--- src/rtl/ps2_key_decoder.sv ---
// rtl/ps2_key_decoder.sv - PS/2 frame receiver with held-level decode of arrow/W/S/Space keys
module ps2_key_decoder #(
  parameter int TIMEOUT_CYCLES = 50000
) (
  input  logic       clock,
  input  logic       reset,
  input  logic       PS2_CLK_in,
  input  logic       PS2_DAT_in,
  output logic [7:0] scan_code,
  output logic       code_valid,
  output logic       frame_err,
  output logic       key_up,
  output logic       key_down,
  output logic       key_w,
  output logic       key_s,
  output logic       key_space
);

  localparam int WD_W = $clog2(TIMEOUT_CYCLES + 1);
  localparam logic [WD_W-1:0] WD_LAST = WD_W'(TIMEOUT_CYCLES - 1);

  localparam int K_UP    = 0;
  localparam int K_DOWN  = 1;
  localparam int K_W     = 2;
  localparam int K_S     = 3;
  localparam int K_SPACE = 4;

  typedef enum logic [1:0] {IDLE, DATA, PARITY, STOP} state_t;

  logic [2:0]      clk_sync_q;
  logic [1:0]      dat_sync_q;
  state_t          state_q, state_d;
  logic [2:0]      bit_cnt_q, bit_cnt_d;
  logic [7:0]      shift_q, shift_d;
  logic            par_q, par_d;
  logic [WD_W-1:0] wd_q, wd_d;
  logic [7:0]      scan_q, scan_d;
  logic            valid_q, valid_d;
  logic            err_q, err_d;
  logic            brk_q, brk_d;
  logic            ext_q, ext_d;
  logic [4:0]      keys_q, keys_d;
  logic            fall;
  logic            din;
  logic            accept;

  // Stage [2] is the previous synchronized clock value for edge detection.
  assign fall = clk_sync_q[2] & ~clk_sync_q[1];
  assign din  = dat_sync_q[1];

  always_comb begin
    state_d   = state_q;
    bit_cnt_d = bit_cnt_q;
    shift_d   = shift_q;
    par_d     = par_q;
    wd_d      = wd_q;
    scan_d    = scan_q;
    valid_d   = 1'b0;
    err_d     = 1'b0;
    brk_d     = brk_q;
    ext_d     = ext_q;
    keys_d    = keys_q;
    accept    = 1'b0;

    if (state_q == IDLE || fall) wd_d = '0;
    else                         wd_d = wd_q + WD_W'(1);

    case (state_q)
      IDLE: begin
        if (fall && !din) begin
          state_d   = DATA;
          bit_cnt_d = 3'd0;
        end
      end
      DATA: begin
        if (fall) begin
          shift_d   = {din, shift_q[7:1]};
          bit_cnt_d = bit_cnt_q + 3'd1;
          if (bit_cnt_q == 3'd7) state_d = PARITY;
        end
      end
      PARITY: begin
        if (fall) begin
          par_d   = din;
          state_d = STOP;
        end
      end
      STOP: begin
        if (fall) begin
          state_d = IDLE;
          if (din && (^{shift_q, par_q})) accept = 1'b1;
          else                            err_d  = 1'b1;
        end
      end
      default: state_d = IDLE;
    endcase

    if (state_q != IDLE && !fall && wd_q == WD_LAST) begin
      state_d = IDLE;
      err_d   = 1'b1;
      wd_d    = '0;
    end

    if (accept) begin
      scan_d  = shift_q;
      valid_d = 1'b1;
      if (shift_q == 8'hF0) begin
        brk_d = 1'b1;
      end else if (shift_q == 8'hE0) begin
        ext_d = 1'b1;
      end else begin
        // Prefix flags qualify exactly one following byte.
        case ({ext_q, shift_q})
          9'h175:  keys_d[K_UP]    = ~brk_q;
          9'h172:  keys_d[K_DOWN]  = ~brk_q;
          9'h01D:  keys_d[K_W]     = ~brk_q;
          9'h01B:  keys_d[K_S]     = ~brk_q;
          9'h029:  keys_d[K_SPACE] = ~brk_q;
          default: ;
        endcase
        brk_d = 1'b0;
        ext_d = 1'b0;
      end
    end
  end

  always_ff @(posedge clock) begin
    if (reset) begin
      clk_sync_q <= 3'b111;
      dat_sync_q <= 2'b11;
      state_q    <= IDLE;
      bit_cnt_q  <= 3'd0;
      shift_q    <= 8'h00;
      par_q      <= 1'b0;
      wd_q       <= '0;
      scan_q     <= 8'h00;
      valid_q    <= 1'b0;
      err_q      <= 1'b0;
      brk_q      <= 1'b0;
      ext_q      <= 1'b0;
      keys_q     <= 5'b0;
    end else begin
      clk_sync_q <= {clk_sync_q[1:0], PS2_CLK_in};
      dat_sync_q <= {dat_sync_q[0], PS2_DAT_in};
      state_q    <= state_d;
      bit_cnt_q  <= bit_cnt_d;
      shift_q    <= shift_d;
      par_q      <= par_d;
      wd_q       <= wd_d;
      scan_q     <= scan_d;
      valid_q    <= valid_d;
      err_q      <= err_d;
      brk_q      <= brk_d;
      ext_q      <= ext_d;
      keys_q     <= keys_d;
    end
  end

  assign scan_code  = scan_q;
  assign code_valid = valid_q;
  assign frame_err  = err_q;
  assign key_up     = keys_q[K_UP];
  assign key_down   = keys_q[K_DOWN];
  assign key_w      = keys_q[K_W];
  assign key_s      = keys_q[K_S];
  assign key_space  = keys_q[K_SPACE];

endmodule

--- config.mk ---
export PLATFORM = ihp-sg13g2
export DESIGN_NAME = ps2_key_decoder
export DESIGN_NICKNAME = d
export VERILOG_FILES = /design/src/rtl/ps2_key_decoder.sv
export SDC_FILE = /design/constraint.sdc
export NUM_CORES = 1
export LEC_CHECK = 0
export ABC_AREA = 1
export BUFFER_PORTS_ARGS = -buffer_cell sg13g2_buf_2
export CORE_UTILIZATION = 59
export CTS_CLUSTER_DIAMETER = 50
export CTS_CLUSTER_SIZE = 6
export DETAILED_ROUTE_END_ITERATION = 16
export PLACE_DENSITY = 0.82
export RECOVER_POWER = 50
export SYNTH_ARGS = -nofsm -noshare
export SYNTH_HDL_FRONTEND = slang
export SYNTH_SLANG_ARGS = --single-unit
--- constraint.sdc ---
create_clock -name clock -period 2.8 [get_ports clock]
set_clock_uncertainty 0.15 [all_clocks]
set_input_delay 0.84 -clock clock [delete_from_list [all_inputs] [get_ports clock]]
set_output_delay 0.84 -clock clock [all_outputs]
set_load 0.005 [all_outputs]
== Word-level counts from Yosys, hierarchy flattened ==
Cells that the tools add are included.
Cells by class
  $add $sub $neg: 2
  muxes and demuxes: 20
  reduce and logical (&&, ||, !) cells: 24
  bitwise operators: 5
  equal/unequal tests: 18
Operators by type and width (number)
  AND reduction 4 bit: 5
  equality test 9 x 5 -> 1 bit, second input constant: 2
  equality test 9 bit, second input constant: 2
  adder 16 x 1 -> 16 bit, second input constant: 1
  equality test 16 bit, second input constant: 1
  equality test 8 bit, second input constant: 2
  2-to-1 mux 1 bit: 11
  2-to-1 mux 2 bit: 5
  != test 2 bit, second input constant: 5
  equality test 9 x 6 -> 1 bit, second input constant: 1
  parity 9 bit: 1
  one-hot mux 2 bit (4 select lines): 1
  AND reduction 2 bit: 4
  2-to-1 mux 3 bit: 2
  one-hot mux 3 bit (2 select lines): 1
  AND reduction 5 bit: 1
  equality test 2 bit, second input constant: 2
  logical AND 1 bit: 4
  inverter 1 bit: 4
  nonzero test 2 bit: 2
  adder 3 x 1 -> 3 bit, second input constant: 1
  equality test 3 bit, second input constant: 1
  AND reduction 3 bit: 1
  OR reduction 3 bit: 1
  other kinds (7): 8
Word-level totals
  register bits after elaboration: 52
  bits of input ports: 4
  output and inout port bits: 15

== Logic depth before layout (Yosys ltp) ==
Gate-level depths: netlist (run 1).
  depth in word-level cells: 6
  mapped depth: 12
  depth with buffers taken out: 11

== Least setup slack after synthesis (run 1) ==
No wires, ideal clock.
  kind: input to register
  start point: input reset
  end point: register wd_q[10]
  data arrival time: 1.381 ns
  required time: 2.518 ns
  slack: 1.136 ns
  stages: 6
  cells stage by stage: inv_1 nand2_1 nor2b_1 inv_1 buf_1 nor3_1
On the way
  word-level cells in the longest chain between the ends: 1
RTL lines
  start: declaration: line 6  | input logic reset,
  OR reduction 3 bit (no line)
  end signal: assignment: line 149  | wd_q <= wd_d;
  end: declaration: line 36  | logic [WD_W-1:0] wd_q, wd_d;
No other way between the ends.
A chain may end at the register's enable or synchronous reset.

== Final worst setup path (run 1) ==
  start point: register wd_q[0]
  end point: register wd_q[15]
On the way
  word-level cells in the longest chain between the ends: 3
  elaborated cells between the ends (all ways): 4
  classes of those cells: add/sub (1); eq/ne (1); reduce/logical (2)
RTL lines
  branches (longest 3 deep; another with adder 16 x 1 -> 16 bit)
Several ways; the timed one is not identified.

==> results.toml, run 1 <==
[outcome]
status = "finished, final reports clean"

[route]
wire_per_inst_um = 18.36
via_count = 1924
ant_nets = 0
avgViaCountPerCell = 5.344
drt_iter0_drc = 82
drt-pass1-iter-count = 4
routed_wl_um = 6608
drc = 0

[worst_setup_path]
crit_arrival_ns = 1.75
crit_slowest_cell = "nand4_1"
worstSetupStartpointType = "flip-flop"
slowest_delay_ns = 0.25
cpLargestDelayFamily = "simple AND/OR/NAND/NOR gates"
r2r_slack_ns = 1.01
crit_fanout = 5
path_class = "reg2reg"
endpoint_kind = "flip-flop"
path_buf_inv = 0
worstPathRequired_ns = 2.76
path_cells = "nand2_2 > nor3_2 > nand4_1 > nor3_1 > nand4_1 > nor3_2 > nand2_2 > nand2b_2 > nor2b_2"

[finish]
final_area_mm2 = 0.005088
drive_gt1_share_pct = 5.000
n_fill_cell = 358
utilization_pct = 71.20
fin_cells = 360
syn2layout_area_growth_pct = 15.11
fin_nets = 362
n_antenna_cell = 0

[cts]
cts_sinks = 52
cts-root-buf = "buf_4"
post_cts_resized = 0
hold_buffers = 0
postCtsSetupBuffers = 0
cts_max_level = 3
cts.clk_slew.worst_paths_ns = 0.05
cts_tree = "built"
cts_buffers = 9
clock_path_buffers = 2
clk_latency_ns = 0.23

[timing]
max_slew.worst_pin.slew_ns = 0.2427
maxSlewHeadroom_pct = 90.32
grt_setup_unrepaired = "false"
period_share_pct = 64.01
fin_crit_ns = 1.792
final_max_slew_viol_count = 0
setup_viol = 0
drv_fanout = 0
hold_viol_final = 0
max_freq_mhz = 557.9
tns_ns = 0

[place]
dp_cells = 347
place.gp.congestion = 0.4651
placed_cell_area_mm2 = 0.004971
port_buffers = 18
dpl.hpwl_um = 5202

[floorplan]
initial_core_util_pct = 61.86
rows = 22
core_mm2 = 0.007145
die_area_mm2 = 0.01477
nWellTaps = 0
pin_count = 19
die_w_um = 121.6
die_h_um = 121.6

[global_route]
grt_max_degree = 9
grt_pass1_vias = 1992
grt_overflow_total = 0
grt_pass1_wl_um = 11070
track_usage_pct = 6.735
antenna_found_initial = 0

[synthesis]
synth_area_per_cell_um2 = 16.07
ys_top_cells_by_area = "dfrbpq_1 (58%), nor2_1 (5.6%), a21oi_1 (5.3%), nor3_1 (5.3%), nand2_1 (4.6%)"
yosys.area.top_type = "dfrbpq_1"
synthDistinctLibCells = 23
syn_area_mm2 = 0.004420
ys_seq_elements = 52
ys_warn_count = 1
synth-seq-area-share_pct = 57.64
postSynthCellCount = 275
netlist.area_leader.share_pct = 57.64

[pwr]
ir_worst_vdd_mv = 4.046
p_leak_nw = 143.5
power.density_mw_per_mm2 = 255.0

[hold_path]
hp-class = "reg2reg"

[run]
cap_violations = 0
layout make-up:
| class | instances | area (um^2) | share of cell area [%] |
|---|---|---|---|
| Inverter | 32 | 174.2 | 3.424 |
| Clock buffer | 9 | 130.6 | 2.568 |
| Sequential cell | 52 | 2547 | 50.07 |
| Multi-Input combinational cell | 183 | 1629 | 32.03 |
| Tie cell | 52 | 377.4 | 7.418 |
| Timing Repair Buffer | 28 | 206.8 | 4.066 |
| Clock inverter | 4 | 21.77 | 0.4280 |
layer usage:
layer	global-route usage (%)	routed length, um	vias to the layer above
Metal1	-	-	1066
Metal5	0	0	-
Metal4	0	104	0
Metal3	10.68	2936	23
Metal2	16.98	3567	835
flip-flops by register name, summed over array words and instances, names as in the netlist:
signal      count
dat_sync_q      2
scan_code       8
ext_q           1
bit_cnt_q       3
code_valid      1
wd_q           16
clk_sync_q      3
state_q         2
brk_q           1
par_q           1
frame_err       1
shift_q         8
keys_q          5
worst register-to-register path, stage by stage, from the launching register on:
cell      delay [ns]
dfrbpq_1        0.21
nand2_2         0.08
nor3_2          0.15
nand4_1         0.19
nor3_1          0.24
nand4_1         0.25
nor3_2          0.19
nand2_2         0.09
nand2b_2        0.04
nor2b_2         0.09
report_power, final:
part	switching, mW	internal (mW)
sequential	0.00130	0.997
combinational	0.0178	0.00468
clock	0.153	0.123
worst paths after layout:
check | from | to | cells after the start
hold / removal | dat_sync_q[0] | dat_sync_q[1] | 1
hold reg to reg | dat_sync_q[0] | dat_sync_q[1] | 1
setup / recovery | wd_q[0] | wd_q[15] | 9
setup reg to reg | wd_q[0] | wd_q[15] | 9
cells in the final DEF, fill, tap and decap left out, drive strengths merged:
cell type,count
a21oi,26
and2,2
buf,37
dfrbpq,52
inv,36
nand2,31
nand2b,6
nand3,11
nand4,6
nor2,34
nor2b,6
nor3,29
nor4,2
o21ai,22
or2,1
tiehi,52
xnor2,6
xor2,1
stage by stage:
step | hold slack, ns | worst slack (ns) | total power, mW
after floorplan | 0.1026 | 1.136 | 1.028
after global placement | 0.1038 | 0.9439 | 1.033
after detailed placement | 0.1166 | 0.8718 | 1.034
after CTS | 0.1312 | 1.087 | 1.304
after global routing | 0.1398 | 0.7897 | 1.332
final | 0.1273 | 1.008 | 1.297
synthesized netlist by cell type (all sizes together):
cell,number
a21oi,26
and2,2
buf,7
dfrbpq,52
inv,32
nand2,31
nand2b,6
nand3,11
nand4,6
nor2,34
nor2b,6
nor3,29
nor4,2
o21ai,22
or2,1
tiehi,1
xnor2,6
xor2,1
kinds of logic after synthesis:
family | after synthesis | synth area share [%]
buffers and inverters | 39 | 5.172
AO/OA/AOI/OAI | 48 | 9.852
other | 1 | 0.1642
XOR/XNOR | 7 | 2.299
AND/OR/NAND/NOR | 128 | 24.88
flip-flops | 52 | 57.64
Note: power is estimated with default switching activity, not from simulation.
==> run 2, diff against run 1 <==
Settings changed: ABC_AREA 1 to 0, CORE_UTILIZATION 59 to 53, PLACE_DENSITY 0.82 to 0.77.
Clock period 2.8 ns to 1.6 ns, I/O delays scaled along.
==> run 2 against run 1 <==
  * Combinational power is 60% higher
  * Hold slack better by 0.017 ns
  * Critical path depth down 1
  * Worst setup slack lost 0.84 ns
  * Global-route usage down 0.74 points
  * Fmax increased by 25%
  * Total power is 76% higher
  * Sequential share of layout area fell by 3.3 points
  * Die area up 14%
  * Final area rose by 7.1%
  * Sequential power up 75%
  * Critical path type unchanged
  * Critical endpoint is now scan_code[0]
  * Largest cell class unchanged
  * Highest routed layer unchanged
==> results.toml, run 2 <==
[floorplan]
nWellTaps = 0
rows = 24
die_area_mm2 = 0.01681
die_w_um = 129.6
core_mm2 = 0.008535
pin_count = 19
initial_core_util_pct = 55.61
die_h_um = 129.6

[place]
placed_cell_area_mm2 = 0.005325
port_buffers = 18
dpl.hpwl_um = 5174
place.gp.congestion = 0.4582
pre_cts_ws_ns = 0.1713

[cts]
hold_buffers = 0
cts_max_level = 3
clk_latency_ns = 0.24
cts_buffers = 9
cts_sinks = 52
clock_path_buffers = 2
cts-root-buf = "buf_4"
postCtsSetupBuffers = 0
cts_tree = "built"
post_cts_resized = 0
cts.clk_slew.worst_paths_ns = 0.05

[synthesis]
ys.flop_type = "dfrbpq_1"
syn_area_mm2 = 0.004746
synthDistinctLibCells = 34
ys_top_cells_by_area = "dfrbpq_1 (54%), nor2_1 (5.7%), nand2_1 (5.4%), xnor2_1 (4.3%), a21oi_1 (3.8%)"
netlist.area_leader.share_pct = 53.67
postSynthCellCount = 278
synth_commonest_cells = "dfrbpq_1 (52), nor2_1 (37), nand2_1 (35), a21oi_1 (20), xnor2_1 (14)"
ys_seq_elements = 52
ys_warn_count = 1
post-synth-top-count-cell = "dfrbpq_1"
synth_area_per_cell_um2 = 17.07
yosys.area.top_type = "dfrbpq_1"
synth-seq-area-share_pct = 53.67

[worst_setup_path]
r2r-start = "clk_sync_q[2]"
r2r_cells = 8
worstSetupStartpoint = "clk_sync_q[2]"
worstPathRequired_ns = 1.56
endpoint_kind = "flip-flop"
r2r_slack_ns = 0.17
crit_fanout = 8
crit_arrival_ns = 1.40
path_class = "reg2reg"
worstSetupStartpointType = "flip-flop"

[hold_path]
hold_path_depth = 1
min_from = "dat_sync_q[0]"
hp-class = "reg2reg"

[route]
wl_metal4_um = 238
drc = 0
metal2_length_um = 3572
wire_per_inst_um = 17.86
avgViaCountPerCell = 5.275
drt_iter0_drc = 97
routed_wl_um = 6681
routed.top_layer = "Metal4"
drt-pass1-iter-count = 4
metal3WireLength_um = 2870
ant_nets = 0
via_count = 1973

[finish]
n_antenna_cell = 0
n_fill_cell = 459
regMostFlops = "wd_q"
final_area_mm2 = 0.005449
utilization_pct = 63.84
largest_register_ffs = 16
drive_gt1_share_pct = 4.813
fin_nets = 376
syn2layout_area_growth_pct = 14.79
final_cell_mix = "dfrbpq_1 (52), tiehi (52), buf_1 (41)"

[timing]
grt_setup_unrepaired = "false"
hold_viol_final = 0
fin_crit_ns = 1.435
setup_viol = 0
whs_ns = 0.1439
max_slew.worst_pin.slew_ns = 0.2983
tns_ns = 0
maxSlewHeadroom_pct = 88.11
period_share_pct = 89.68
drv_fanout = 0
max_freq_mhz = 696.9
final_max_slew_viol_count = 0
fin_ws_ns = 0.1651

[pwr]
ir_worst_vdd_mv = 3.541
p_leak_nw = 208.4
power.density_mw_per_mm2 = 418.3

[outcome]
status = "finished, final reports clean"

[global_route]
track_usage_pct = 5.991
grt_max_degree = 9
grt_overflow_total = 0
grt_pass1_vias = 2082
antenna_found_initial = 0
grt_pass1_wl_um = 11700

[run]
cap_violations = 0
[run 2: final timing paths]
| kind | to |
|---|---|
| max | scan_code[0] |
| min | dat_sync_q[1] |
| max reg2reg | scan_code[0] |
| min reg2reg | dat_sync_q[1] |
[run 2: per-stage QoR]
stage	cells	power [mW]
after global placement	361	1.805
final	374	2.279
after CTS	374	2.297
after detailed placement	361	1.806
after global routing	374	2.348
after floorplan	329	1.797
[run 2: worst max-delay path, cell delays in order, from the launching register on]
cell      delay, ns
dfrbpq_1       0.19
nor2b_1        0.18
nand4_1        0.14
buf_1          0.14
nor2_1         0.08
mux2_2         0.13
buf_1          0.14
nand2b_1       0.10
a21oi_1        0.06
[run 2: layer usage]
layer	GRT usage [%]	up-vias
Metal5	0	-
Metal4	0	0
Metal3	9.209	41
Metal2	15.57	831
Metal1	-	1101
[run 2: kinds of logic after synthesis]
kind of cell / count (synthesis) / synth area share, %
mux: 6 / 2.332
xor+xnor: 24 / 7.340
flops: 52 / 53.67
buf+inv: 25 / 4.625
simple gates: 133 / 24.31
compound gates: 37 / 7.567
other cells: 1 / 0.1529
[run 2: where the power goes]
part / internal, mW / switching, mW / total (mW)
Sequential: 1.74 / 0.00208 / 1.75
Combinational: 0.00803 / 0.0278 / 0.0359
Clock: 0.215 / 0.282 / 0.498
[run 2: final cells by class]
cell class | count | area [um^2] | area share [%]
flip-flops and latches | 52 | 2547 | 46.75
multi-input cells | 200 | 1972 | 36.20
tie cells | 52 | 377.4 | 6.926
repair buffers | 45 | 333.9 | 6.127
clock buffers | 9 | 130.6 | 2.398
inverters | 12 | 65.32 | 1.199
clock inverters | 4 | 21.77 | 0.3996
==> run 3, diff against run 2 <==
Settings changed: CORE_UTILIZATION 53 to 30, MAX_ROUTING_LAYER from default to Metal4, PLACE_DENSITY 0.77 to 0.48.
==> run 3 against run 2 <==
  * Total power up 0.20%
  * Critical path depth down 1
  * Cell count down 0.27%
  * Routed wire length up 7.9%
  * Critical endpoint is now keys_q[3]
  * Via count down 1.4%
==> results.toml, run 3 (synthesis results as in run 2) <==
[outcome]
status = "finished, final reports clean"

[cts]
clock_path_buffers = 2
cts_max_level = 3
cts-root-buf = "buf_4"
postCtsSetupBuffers = 0
hold_buffers = 0
cts_sinks = 52
cts_buffers = 9
clk_latency_ns = 0.23
cts_tree = "built"
post_cts_resized = 0
cts.clk_slew.worst_paths_ns = 0.05

[route]
wire_per_inst_um = 19.33
drt_iter0_drc = 76
routed_wl_um = 7209
ant_nets = 0
avgViaCountPerCell = 5.214
drt-pass1-iter-count = 4
via_count = 1945
drc = 0

[timing]
max_freq_mhz = 676.5
maxSlewHeadroom_pct = 88.63
grt_setup_unrepaired = "false"
setup_viol = 0
period_share_pct = 92.39
final_max_slew_viol_count = 0
tns_ns = 0
fin_ws_ns = 0.1217
max_slew.worst_pin.slew_ns = 0.2851
drv_fanout = 0
hold_viol_final = 0
fin_crit_ns = 1.478

[worst_setup_path]
cpLargestDelayFamily = "XOR/XNOR gates"
path_cells = "xnor2_1 > xnor2_1 > xnor2_1 > buf_1 > nor4_1 > mux2_1 > nor2_1"
path_buf_inv = 1
worstPathRequired_ns = 1.57
crit_arrival_ns = 1.45
cpMostUsedCell = "xnor2_1"
endpoint_kind = "flip-flop"
worstSetupStartpointType = "flip-flop"
slowest_delay_ns = 0.25
path_class = "reg2reg"
crit_slowest_cell = "dfrbpq_1"
crit_fanout = 5

[floorplan]
initial_core_util_pct = 31.32
pin_count = 19
nWellTaps = 0
rows = 32
core_mm2 = 0.01515
die_w_um = 160.8
die_area_mm2 = 0.02585
die_h_um = 160.8

[hold_path]
hp-class = "reg2reg"

[pwr]
p_leak_nw = 617.4
ir_worst_vdd_mv = 2.659
power.density_mw_per_mm2 = 419.7

[place]
placed_cell_area_mm2 = 0.005318
place.gp.congestion = 0.5541
port_buffers = 18
pre_cts_ws_ns = 0.1367
dpl.hpwl_um = 5404
dp_cells = 360

[finish]
final_cell_mix = "dfrbpq_1 (52), tiehi (52), buf_1 (40)"
n_antenna_cell = 0
fin_nets = 375
fin_cells = 373
final_area_mm2 = 0.005441
utilization_pct = 35.91
largest_register_ffs = 16
drive_gt1_share_pct = 4.826
regMostFlops = "wd_q"
syn2layout_area_growth_pct = 14.64

[global_route]
grt_pass1_vias = 2123
grt_pass1_wl_um = 12260
grt_overflow_total = 0
antenna_found_initial = 0
track_usage_pct = 5.723
grt_max_degree = 9

[run]
cap_violations = 0
-- run 3: through the flow --
stage          total power, mW  hold slack [ns]
2_1_floorplan            1.797           0.1165
3_3_place_gp             1.806           0.1181
3_5_place_dp             1.806           0.1186
4_1_cts                  2.320           0.1375
5_1_grt                  2.371           0.1567
6_report                 2.284           0.1362
-- run 3: layer usage --
metal / global-route usage [%] / wire length, um / vias to the layer above
Metal3: 6.963 / 3424 / 15
Metal1: - / - / 1099
Metal2: 9.830 / 3705 / 831
Metal5: - / 0 / -
Metal4: 0 / 79 / 0
-- run 3: report_power, final --
part	total (mW)	internal, mW	switching (mW)
Combinational	0.0351	0.00775	0.0273
Sequential	1.75	1.74	0.00207
Clock	0.503	0.215	0.287
-- run 3: area by class of cell --
class / instances / area [um^2]
clock inverter: 4 / 21.77
timing repair buffer: 44 / 326.6
tie: 52 / 377.4
fill: 998 / 9712
sequential: 52 / 2547
multi-input combinational: 200 / 1972
clock buffer: 9 / 130.6
inverter: 12 / 65.32
-- run 3: worst reg2reg max path: stages, from the launching register on --
cell and delay (ns):
dfrbpq_1 0.25, xnor2_1 0.13, xnor2_1 0.15, xnor2_1 0.12, buf_1 0.12, nor4_1 0.20
mux2_1 0.20, nor2_1 0.05
-- run 3: final timing paths --
path / to / from / cells past startpoint / slack, ns
worst max-delay path: keys_q[3] / shift_q[6] / 7 / 0.12
worst min-delay path: dat_sync_q[1] / dat_sync_q[0] / 1 / 0.14
worst max register to register: keys_q[3] / shift_q[6] / 7 / 0.12
worst min register to register: dat_sync_q[1] / dat_sync_q[0] / 1 / 0.14
